## src/rtl/operand_fetch_if.sv

```systemverilog
// Operand fetch stage bus: decoded-instruction input, operand bundle toward the
// ALU, and the ALU writeback port.
interface operand_fetch_if #(
  parameter int unsigned DATA_W = 16
) ();
  logic              inValid;
  logic              inReady;
  logic [2:0]        rs;
  logic [2:0]        rt;
  logic [2:0]        rd;
  logic [DATA_W-1:0] imm;
  logic              useImm;
  logic [2:0]        aluOpIn;
  logic              outValid;
  logic              outReady;
  logic [DATA_W-1:0] a;
  logic [DATA_W-1:0] b;
  logic [2:0]        aluOperation;
  logic [2:0]        dstReg;
  logic              wbEn;
  logic [2:0]        wbAddr;
  logic [DATA_W-1:0] wbData;

  modport master (
    output inValid, rs, rt, rd, imm, useImm, aluOpIn, outReady, wbEn, wbAddr, wbData,
    input  inReady, outValid, a, b, aluOperation, dstReg
  );

  modport slave (
    input  inValid, rs, rt, rd, imm, useImm, aluOpIn, outReady, wbEn, wbAddr, wbData,
    output inReady, outValid, a, b, aluOperation, dstReg
  );
endinterface

```

## src/rtl/operand_fetch.sv

```systemverilog
// Operand fetch stage: register file with writeback bypass, per-register pending
// scoreboard, and a one-deep registered operand bundle toward the ALU.
module operand_fetch #(
  parameter int unsigned DATA_W = 16,
  parameter int unsigned REG_N  = 8
) (
  input logic            clk,
  input logic            rst,
  operand_fetch_if.slave bus
);
  localparam int unsigned AddrW = 3;

  typedef enum logic [0:0] {StEmpty, StFull} state_e;

  state_e            state_q;
  logic [DATA_W-1:0] regs_q [REG_N];
  logic [REG_N-1:0]  pending_q, pending_d;
  logic [DATA_W-1:0] a_q, b_q;
  logic [2:0]        op_q;
  logic [AddrW-1:0]  dst_q;

  logic [DATA_W-1:0] rd_a, rd_b;
  logic              wb_hit_rs, wb_hit_rt;
  logic              haz_rs, haz_rt, hazard;
  logic              accept, consume;

  assign wb_hit_rs = bus.wbEn && (bus.wbAddr == bus.rs);
  assign wb_hit_rt = bus.wbEn && (bus.wbAddr == bus.rt);

  // Register 0 reads as zero and is never bypassed.
  always_comb begin
    rd_a = '0;
    rd_b = '0;
    if (bus.rs != '0) rd_a = wb_hit_rs ? bus.wbData : regs_q[bus.rs];
    if (bus.rt != '0) rd_b = wb_hit_rt ? bus.wbData : regs_q[bus.rt];
  end

  // A same-cycle writeback to a pending source resolves the hazard via bypass.
  assign haz_rs = (bus.rs != '0) && pending_q[bus.rs] && !wb_hit_rs;
  assign haz_rt = !bus.useImm && (bus.rt != '0) && pending_q[bus.rt] && !wb_hit_rt;
  assign hazard = haz_rs || haz_rt;

  assign bus.outValid     = (state_q == StFull);
  assign bus.inReady      = (!bus.outValid || bus.outReady) && !hazard;
  assign accept           = bus.inValid && bus.inReady;
  assign consume          = bus.outValid && bus.outReady;
  assign bus.a            = a_q;
  assign bus.b            = b_q;
  assign bus.aluOperation = op_q;
  assign bus.dstReg       = dst_q;

  // Set is applied after clear so a simultaneous set wins.
  always_comb begin
    pending_d = pending_q;
    if (bus.wbEn) pending_d[bus.wbAddr] = 1'b0;
    if (accept && (bus.rd != '0)) pending_d[bus.rd] = 1'b1;
    pending_d[0] = 1'b0;
  end

  always_ff @(posedge clk) begin
    if (rst) begin
      state_q   <= StEmpty;
      pending_q <= '0;
      regs_q    <= '{default: '0};
      a_q       <= '0;
      b_q       <= '0;
      op_q      <= '0;
      dst_q     <= '0;
    end else begin
      pending_q <= pending_d;
      if (bus.wbEn && (bus.wbAddr != '0)) regs_q[bus.wbAddr] <= bus.wbData;

      case (state_q)
        StEmpty: if (accept) state_q <= StFull;
        StFull:  if (consume && !accept) state_q <= StEmpty;
        default: state_q <= StEmpty;
      endcase

      if (accept) begin
        a_q   <= rd_a;
        b_q   <= bus.useImm ? bus.imm : rd_b;
        op_q  <= bus.aluOpIn;
        dst_q <= bus.rd;
      end
    end
  end
endmodule

```

## src/flat_wrapper.sv

```systemverilog
// flat-port wrapper written by rule: the top's interface ports become plain ports
module operand_fetch_flat 
#(
  parameter int unsigned DATA_W = 16,
  parameter int unsigned REG_N  = 8
)
  (clk, rst, bus_inValid, bus_rs, bus_rt, bus_rd, bus_imm, bus_useImm, bus_aluOpIn, bus_outReady, bus_wbEn, bus_wbAddr, bus_wbData, bus_inReady, bus_outValid, bus_a, bus_b, bus_aluOperation, bus_dstReg);
  operand_fetch_if #(.DATA_W(DATA_W)) bus_i ();
  input logic clk;
  input logic rst;
  input wire logic [$bits(bus_i.inValid)-1:0] bus_inValid;
  input wire logic [$bits(bus_i.rs)-1:0] bus_rs;
  input wire logic [$bits(bus_i.rt)-1:0] bus_rt;
  input wire logic [$bits(bus_i.rd)-1:0] bus_rd;
  input wire logic [$bits(bus_i.imm)-1:0] bus_imm;
  input wire logic [$bits(bus_i.useImm)-1:0] bus_useImm;
  input wire logic [$bits(bus_i.aluOpIn)-1:0] bus_aluOpIn;
  input wire logic [$bits(bus_i.outReady)-1:0] bus_outReady;
  input wire logic [$bits(bus_i.wbEn)-1:0] bus_wbEn;
  input wire logic [$bits(bus_i.wbAddr)-1:0] bus_wbAddr;
  input wire logic [$bits(bus_i.wbData)-1:0] bus_wbData;
  output wire logic [$bits(bus_i.inReady)-1:0] bus_inReady;
  output wire logic [$bits(bus_i.outValid)-1:0] bus_outValid;
  output wire logic [$bits(bus_i.a)-1:0] bus_a;
  output wire logic [$bits(bus_i.b)-1:0] bus_b;
  output wire logic [$bits(bus_i.aluOperation)-1:0] bus_aluOperation;
  output wire logic [$bits(bus_i.dstReg)-1:0] bus_dstReg;
  assign bus_i.inValid = bus_inValid;
  assign bus_i.rs = bus_rs;
  assign bus_i.rt = bus_rt;
  assign bus_i.rd = bus_rd;
  assign bus_i.imm = bus_imm;
  assign bus_i.useImm = bus_useImm;
  assign bus_i.aluOpIn = bus_aluOpIn;
  assign bus_i.outReady = bus_outReady;
  assign bus_i.wbEn = bus_wbEn;
  assign bus_i.wbAddr = bus_wbAddr;
  assign bus_i.wbData = bus_wbData;
  assign bus_inReady = bus_i.inReady;
  assign bus_outValid = bus_i.outValid;
  assign bus_a = bus_i.a;
  assign bus_b = bus_i.b;
  assign bus_aluOperation = bus_i.aluOperation;
  assign bus_dstReg = bus_i.dstReg;
  operand_fetch #(.DATA_W(DATA_W), .REG_N(REG_N)) u_core (.clk(clk), .rst(rst), .bus(bus_i));
endmodule
```

## config.mk

```make
export PLATFORM = ihp-sg13g2
export DESIGN_NAME = operand_fetch_flat
export DESIGN_NICKNAME = d
export VERILOG_FILES = /design/src/rtl/operand_fetch_if.sv /design/src/rtl/operand_fetch.sv /design/src/flat_wrapper.sv
export SDC_FILE = /design/constraint.sdc
export NUM_CORES = 1
export LEC_CHECK = 0
export BUFFER_PORTS_ARGS = -buffer_cell sg13g2_buf_2
export CORE_UTILIZATION = 60
export DETAILED_ROUTE_END_ITERATION = 12
export PLACE_DENSITY_LB_ADDON = 0.1
export SYNTH_ARGS = -nofsm -noshare
export SYNTH_HDL_FRONTEND = slang
export SYNTH_SLANG_ARGS = --single-unit
```

## constraint.sdc

```tcl
create_clock -name clk -period 1.5 [get_ports clk]
set_input_delay 0.15 -clock clk [delete_from_list [all_inputs] [get_ports clk]]
set_output_delay 0.15 -clock clk [all_outputs]
set_load 0.05 [all_outputs]
```

==> impl_metrics.ini, run 1 <==
[worst_setup_path]
cp.required_ps = 1350
slowest_delay_ps = 200
endpoint_kind = primary output
worstSetupStartpointType = flop
crit_arrival_ps = 1280
cp_max_fo = 3
worstReg2RegEnd = u_core.bus.a[5]$_SDFFE_PP0P_
crit_type = flop to primary output
crit_path_top_delay_cell = dfrbpq_1
reg2regPathDepth = 8
rrSetupSlack_ps = 100
timing.rr.start = u_core.pending_q[3]$_SDFF_PP0_
path_cells = mux2_1, a221oi_1, or3_1, and3_1, buf_2

[synth]
avgSynthCellArea_sq_um = 16.80
synth_area_sq_um = 17180
yosysWarnings = 1
netlist_instances = 1023
yosysMostFrequentCell = nand2_1
ys_types = 30
synth_comb_area_leader = simple AND/OR/NAND/NOR gates
yosys-mux-area-fraction_pct = 15.35
synthSimpleGateAreaFrac_pct = 20.35
ys_seq_area_share_pct = 45.05
synthTopCellsByArea = dfrbpq_1 (45%), nand2_1 (9.5%), mux2_1 (7.8%)
synth_compound_area_share_pct = 11.82
synth_xor_xnor_area_share_pct = 0.5069
yosys.area.top_type = dfrbpq_1
synthFlopType = dfrbpq_1
synth_common_cells = nand2_1 (226), dfrbpq_1 (158), a21oi_1 (129)
ys_seq_elements = 158
synth_top_area_share_pct = 45.05

[floorplanning]
initial_core_util_pct = 61.14
die_w_microns = 204.2
die-area_sq_um = 41710
ios = 93
placementRows = 44
coreArea_sq_um = 28100
nWellTaps = 0
die_height_microns = 204.2

[place]
gp_congestion = 0.5387
dp_cells = 1316
dp_hpwl_mm = 33.47
portBuffers = 92

[cts]
cts_sinks = 158
cts_buffers = 49
cts_max_path_buffers = 3
clk_pin_slew_ps = 30
root_buffer = buf_8
htree_num_levels = 5
clk_latency_ps = 370
ctsResizeCount = 0
cts_tree = done

[detailed_routing]
drt_iter0_drc = 652
drtPass1Iterations = 7
wl_mm = 42.31
ant_nets = 0
viasPerCell = 6.292
via_count = 8627
drc = 0
routedWlPerCell_microns = 30.86

[pwr]
p_sw_share_pct = 18.25
p_comb_share_pct = 9.6
p_sw_w = 0.002126
intPower_w = 0.009523
p_seq_share_pct = 50.9
power_density_nw_per_um2 = 553.2
leakage_nw = 567.0
clock_power_share_pct = 39.5
peakVddDrop_mv = 8.975

[global_routing]
grt_pass1_wl_mm = 62.91
antenna_found_initial = 0
grt_pass1_vias = 8679
grt_overflow = 0
grtUsageTotal_pct = 13.49
grt_max_degree = 17

[status]
status = finished with violations
violations = fanout limit

[sta]
drv_fanout = 1
slew_viol_final = 0
grt_setup_unrepaired = false
fin_tns_setup_ps = 0
slew_headroom_pct = 86.85
fmax_ghz = 0.6979
hold_viol = 0
period_share_pct = 95.53
finalClockSkew_ps = 5.834
worstMarginPinSlew_ps = 329.8
finalSetupViolCount = 0
post-route-min-period_ps = 1433
hold_ws_ps = 33.19

[layout]
final_util_pct = 74.94
antenna_cells = 0
fin_cells = 1371
syn_to_final_growth_pct = 22.57
fin_nets = 1424
nFillCells = 1248
drive_gt1_share_pct = 13.79

[min_path]
hold_class = input pin to flop
hp-start = bus_wbData[12]
whs_path_depth = 3
hold_path_end = u_core.regs_q[28]$_SDFFE_PP0P_

[flow_run]
drv_cap = 0
==> metrics by stage <==
stage / total power, W / worst slack (ps) / area, sq um
final: 0.01165 / 67.04 / 21060
after global routing: 0.01192 / 4.030 / 21060
after CTS: 0.01164 / 47.02 / 21050
after detailed placement: 0.007065 / 31.01 / 19490
after global placement: 0.007050 / 47.28 / 19480
after floorplan: 0.006732 / 251.0 / 18320
==> sequential cells by signal (all words and copies together) (netlist names) <==
name,count
u_core.bus.dstReg,3
u_core.pending_q,7
u_core.bus.a,16
u_core.bus.b,16
u_core.bus.outValid,1
u_core.regs_q,112
u_core.bus.aluOperation,3
==> worst max-delay path, delay by kind of cell (launching register included) <==
family,cells,cell delay (ps)
compound gates,1,160
buf+inv,1,150
flops,1,200
mux,1,120
simple gates,2,280
==> power groups by stage <==
stage	clock [W]	sequential, W	combinational, W
2_1_floorplan	0	0.00605	0.000682
3_3_place_gp	0	0.00597	0.00108
3_5_place_dp	0	0.00597	0.00109
4_1_cts	0.00461	0.00593	0.00110
5_1_grt	0.00479	0.00593	0.00120
6_report	0.00460	0.00593	0.00112
==> per-layer routing <==
layer / track usage, % / vias to the layer above / wire length, microns
Metal3: 21.80 / 333 / 19010
Metal2: 32.58 / 4032 / 20590
Metal5: 0 / - / 29
Metal4: 0.7991 / 8 / 2680
Metal1: - / 4254 / -
==> how the worst max path moves through the flow <==
stage | startpoint | to | slack (ps)
2_1_floorplan | bus_rt[1] | u_core.bus.a[0]$_SDFFE_PP0P_ | 250
3_3_place_gp | bus_rs[0] | u_core.bus.a[9]$_SDFFE_PP0P_ | 50
3_5_place_dp | bus_rs[0] | u_core.bus.a[9]$_SDFFE_PP0P_ | 30
4_1_cts | u_core.pending_q[3]$_SDFF_PP0_ | bus_inReady | 50
5_1_grt | u_core.pending_q[3]$_SDFF_PP0_ | bus_inReady | 4
6_report | u_core.pending_q[3]$_SDFF_PP0_ | bus_inReady | 70
==> cell usage in the layout, fill, tap and decap left out, drive strengths merged <==
cell type    instances
nand4                1
xnor2                6
or3                  2
a21oi              129
and4                 3
mux4                34
nor2                26
or4                 16
or2                 23
a221oi              33
inv                 19
a22oi               16
mux2                74
nand2b               5
dlygate4sd3          3
nor3                19
o21ai               23
tiehi              158
buf                301
dfrbpq             158
nand3               19
nand2              226
and2                 1
nand3b              12
nor2b               63
and3                 1
==> final cells by class <==
class,count,area (sq um),area share [%]
clock buffer,49,1504,7.142
multi-input combinational,732,8254,39.19
tie,158,1147,5.445
clock inverter,2,10.89,0.05169
sequential,158,7740,36.75
timing repair buffer,255,2312,10.98
inverter,17,92.53,0.4394
==> logic make-up after synthesis <==
family / after synthesis
xor+xnor: 6
buf+inv: 132
other cells: 1
compound gates: 201
mux: 108
simple gates: 417
flops: 158
==> repair_timing <==
item                                   in CTS  in global routing
setup endpoints to repair                   0                  1
endpoints found under the hold margin       5                  0
setup buffers                               0                  1
hold buffers                                3                  0
(Power assumes the default switching activity.)
==> run 2: changes to the inputs <==
--- a/config.mk
+++ b/config.mk
@@ -10,2 +10,3 @@
 export DETAILED_ROUTE_END_ITERATION = 12
+export MAX_ROUTING_LAYER = Metal4
 export PLACE_DENSITY_LB_ADDON = 0.1
--- a/constraint.sdc
+++ b/constraint.sdc
@@ -3,2 +3,2 @@
 set_output_delay 0.15 -clock clk [all_outputs]
-set_load 0.05 [all_outputs]
+set_load 0.01 [all_outputs]
==> impl_metrics.ini, run 2 (synthesis gave the netlist of run 1 again) <==
[status]
status = finished with violations
violations = fanout limit

[sta]
slew_headroom_pct = 86.80
finalSetupViolCount = 0
fmax_ghz = 0.7289
hold_ws_ps = 34.31
drv_fanout = 1
slew_viol_final = 0
finalClockSkew_ps = 4.903
post-route-min-period_ps = 1372
hold_viol = 0
grt_setup_unrepaired = false
period_share_pct = 91.46
worstMarginPinSlew_ps = 331.1
fin_tns_setup_ps = 0

[worst_setup_path]
reg2regPathDepth = 7
critPathCapture = bus_inReady
cp.required_ps = 1350
cp_max_fo = 3
startpoint = u_core.pending_q[1]$_SDFF_PP0_
path_cells = mux2_1, a221oi_1, or3_1, and3_1, buf_2
worstReg2RegEnd = u_core.bus.a[5]$_SDFFE_PP0P_
crit_type = flop to primary output
crit_path_top_delay_cell = dfrbpq_1
endpoint_kind = primary output
timing.rr.start = u_core.pending_q[1]$_SDFF_PP0_
worstSetupStartpointType = flop
crit_arrival_ps = 1220
rrSetupSlack_ps = 180
slowest_delay_ps = 190

[flow_run]
drv_cap = 0

[layout]
fin_nets = 1423
antenna_cells = 0
nFillCells = 1250
ff_latch_area_sq_um = 7740
top_register = u_core.regs_q
multiInputGateArea_sq_um = 8254
layout_commonest_cell = nand2_1
drive_gt1_share_pct = 13.80
fin_cells = 1370
syn_to_final_growth_pct = 22.52
mostFrequentLayoutCells = nand2_1 (226), dfrbpq_1 (158), tiehi (158), a21oi_1 (129), buf_2 (121)
largest_register_ffs = 112

[floorplanning]
placementRows = 44
initial_core_util_pct = 61.14
die_height_microns = 204.2
die-area_sq_um = 41710
nWellTaps = 0
coreArea_sq_um = 28100
ios = 93
die_w_microns = 204.2

[detailed_routing]
metal3_length_mm = 19.18
drt_iter0_drc = 620
routedWlPerCell_microns = 30.90
via_count = 8677
wl_metal4_mm = 2.738
wl_metal2_mm = 20.42
drtPass1Iterations = 5
wl_mm = 42.34
dr.max_layer_used = Metal4
viasPerCell = 6.334
ant_nets = 0
drc = 0

[cts]
htree_num_levels = 5
root_buffer = buf_8
clk_latency_ps = 370
clk_pin_slew_ps = 30
cts_buffers = 49
cts_max_path_buffers = 3
cts_sinks = 158
postCtsSetupRepairBufs = 0
cts_tree = done

[place]
gp_congestion = 0.6709
portBuffers = 92
dp_hpwl_mm = 33.47
dp_cells = 1316

[pwr]
finalPower_w = 0.01156
power_density_nw_per_um2 = 549.0
peakVddDrop_mv = 8.979
leakage_nw = 566.9

[global_routing]
grtUsageTotal_pct = 18.73
grt_pass1_wl_mm = 63.07
antenna_found_initial = 0
grt_max_degree = 17
grt_overflow = 0
grt_pass1_vias = 8737

[min_path]
hold_class = input pin to flop
==> run 2: worst min path at each step <==
stage | from | end | slack (ps) | depth (start not counted)
floorplan | bus_rd[0] | u_core.pending_q[1]$_SDFF_PP0_ | 260 | 2
global placement | u_core.regs_q[69]$_SDFFE_PP0P_ | u_core.regs_q[69]$_SDFFE_PP0P_ | 300 | 2
detailed placement | u_core.regs_q[69]$_SDFFE_PP0P_ | u_core.regs_q[69]$_SDFFE_PP0P_ | 300 | 2
CTS | bus_outReady | u_core.bus.outValid$_SDFF_PP0_ | 10 | 3
global route | bus_outReady | u_core.bus.outValid$_SDFF_PP0_ | 20 | 3
finish | bus_wbData[12] | u_core.regs_q[28]$_SDFFE_PP0P_ | 30 | 3
==> run 2: final cells by class <==
type                       instances  area share [%]
multi-input combinational        732           39.21
timing repair buffer             254           10.95
clock buffer                      49           7.145
inverter                          17          0.4395
sequential                       158           36.77
clock inverter                     2         0.05171
tie                              158           5.447
==> run 2: timing repair <==
| item | in CTS | in global routing |
|---|---|---|
| setup endpoints to repair | 0 | 0 |
| hold buffers | 3 | 0 |
| resized for setup | 0 | 0 |
| hold endpoints to repair | 5 | 0 |
==> run 2: critical path, delay by kind of cell, from the launching register on <==
family,cells,cell delay [ps]
multiplexers,1,120
AO/OA/AOI/OAI,1,160
flip-flops,1,190
buffers and inverters,1,90
AND/OR/NAND/NOR,2,290
==> run 2: power breakdown <==
group	switching, W	internal (W)
Sequential	0.0000556	0.00587
Combinational	0.000547	0.000486
Clock	0.00143	0.00316
Total	0.00204	0.00952
==> run 2: per-layer routing <==
metal / track usage (%) / up-vias
Metal5: - / -
Metal1: - / 4251
Metal4: 1.236 / 0
Metal3: 21.78 / 349
Metal2: 32.26 / 4077
==> run 2: metrics by stage <==
stage               utilization (%)  setup WS (ps)  area [sq um]
finish                        74.92          128.0         21050
global route                  74.92          52.68         21050
CTS                           74.92          108.1         21050
detailed placement            69.35          31.01         19490
global placement              69.32          47.28         19480
floorplan                         -          251.3         18320
==> run 3: changes to the inputs <==
Settings changed: CORE_UTILIZATION 60 to 40.
==> impl_metrics.ini, run 3 (synthesis gave the netlist of run 1 again) <==
[status]
status = finished with violations
violations = fanout limit

[min_path]
hold_class = input pin to flop
whs_path_depth = 3
hp-start = bus_aluOpIn[2]
hold_path_end = u_core.bus.aluOperation[2]$_SDFFE_PP0P_

[global_routing]
grt_pass1_vias = 8647
grt_overflow = 0
grtUsageTotal_pct = 14.07
grt_max_degree = 17
grt_pass1_wl_mm = 66.05
antenna_found_initial = 0

[sta]
slew_headroom_pct = 87.86
period_share_pct = 92.89
hold_ws_ps = 38.95
hold_viol = 0
worstMarginPinSlew_ps = 304.5
worst_slack_ps = 106.6
fin_tns_setup_ps = 0
fmax_ghz = 0.7177
finalSetupViolCount = 0
slew_viol_final = 0
grt_setup_unrepaired = false
finalClockSkew_ps = 2.755
post-route-min-period_ps = 1393
drv_fanout = 1

[layout]
fin_nets = 1433
syn_to_final_growth_pct = 23.21
drive_gt1_share_pct = 13.84
layout_commonest_cell = nand2_1
multiInputGateArea_sq_um = 8254
antenna_cells = 0
top_register = u_core.regs_q
final_util_pct = 50.13
largest_register_ffs = 112
mostFrequentLayoutCells = nand2_1 (226), dfrbpq_1 (158), tiehi (158), a21oi_1 (129), buf_2 (121)
ff_latch_area_sq_um = 7740
nFillCells = 2519

[floorplanning]
nWellTaps = 0
die_height_microns = 242.3
ios = 93
initial_core_util_pct = 40.69
die-area_sq_um = 58690
coreArea_sq_um = 42230
placementRows = 54
die_w_microns = 242.3

[worst_setup_path]
worstPathBufferInverterCount = 2
path_cells = mux2_1, mux4_1, nand3b_1, buf_1, and3_1, buf_2
reg2regPathDepth = 7
endpoint_kind = primary output
timing.rr.start = u_core.pending_q[1]$_SDFF_PP0_
crit_arrival_ps = 1240
crit_path_top_delay_cell = dfrbpq_1
cp_max_fo = 3
worstReg2RegEnd = u_core.bus.b[2]$_SDFFE_PP0P_
cp_top_family = multiplexers
cp.required_ps = 1350
worstSetupStartpointType = flop
rrSetupSlack_ps = 170
crit_type = flop to primary output
slowest_delay_ps = 200

[detailed_routing]
viasPerCell = 5.994
drtPass1Iterations = 5
wl_mm = 44.66
drt_iter0_drc = 473
via_count = 8272
drc = 0
ant_nets = 0
routedWlPerCell_microns = 32.36

[cts]
cts_max_path_buffers = 3
ctsResizeCount = 0
cts_hold_buf = 4
cts_buffers = 49
clk_latency_ps = 370
postCtsSetupRepairBufs = 0
htree_num_levels = 5
cts_sinks = 158
clk_pin_slew_ps = 30
cts_tree = done
root_buffer = buf_8

[pwr]
peakVddDrop_mv = 12.78
finalPower_w = 0.01160
power_density_nw_per_um2 = 547.9
leakage_nw = 1410

[place]
pre_cts_ws_ps = -40.63
portBuffers = 92
dp_hpwl_mm = 36.21
gp_congestion = 0.6151

[flow_run]
drv_cap = 0
-- run 3: metal layers --
layer | share of wire, % | wire length, microns | global-route usage [%] | vias to the layer above
Metal4 | 3.5 | 1579 | 0.3497 | 0
Metal2 | 52 | 23340 | 25.07 | 3815
Metal3 | 44 | 19750 | 16.21 | 175
Metal5 | 0 | 0 | - | -
Metal1 | - | - | - | 4282
-- run 3: power breakdown --
part           switching [W]  internal, W
clock                0.00146      0.00316
sequential         0.0000530      0.00587
combinational       0.000554     0.000491
total                0.00207      0.00953
-- run 3: area by class of cell --
cell class	count	share of cell area [%]
multi-input cells	732	38.99
flip-flops and latches	158	36.56
repair buffers	264	11.44
clock buffers	49	7.105
tie cells	158	5.417
inverters	17	0.4371
clock inverters	2	0.05142
-- run 3: worst max path at each step --
stage          depth (start not counted)                            from                            to
5_1_grt                                6  u_core.pending_q[7]$_SDFF_PP0_                   bus_inReady
4_1_cts                                6  u_core.pending_q[7]$_SDFF_PP0_                   bus_inReady
2_1_floorplan                          9                       bus_rt[1]  u_core.bus.a[0]$_SDFFE_PP0P_
3_3_place_gp                           9                       bus_rt[0]  u_core.bus.b[3]$_SDFFE_PP0P_
6_report                               6  u_core.pending_q[7]$_SDFF_PP0_                   bus_inReady
3_5_place_dp                           9                       bus_rt[0]  u_core.bus.b[7]$_SDFFE_PP0P_
-- run 3: tightest hold or removal path: stages --
cell     delay, ps
buf_2           50
nor2b_1         60
mux2_1         100
-- run 3: stage by stage --
step	instance area, sq um	instances
after floorplan	18320	1180
after global placement	19590	1325
after detailed placement	19590	1325
after CTS	21170	1380
after global routing	21170	1380
final	21170	1380
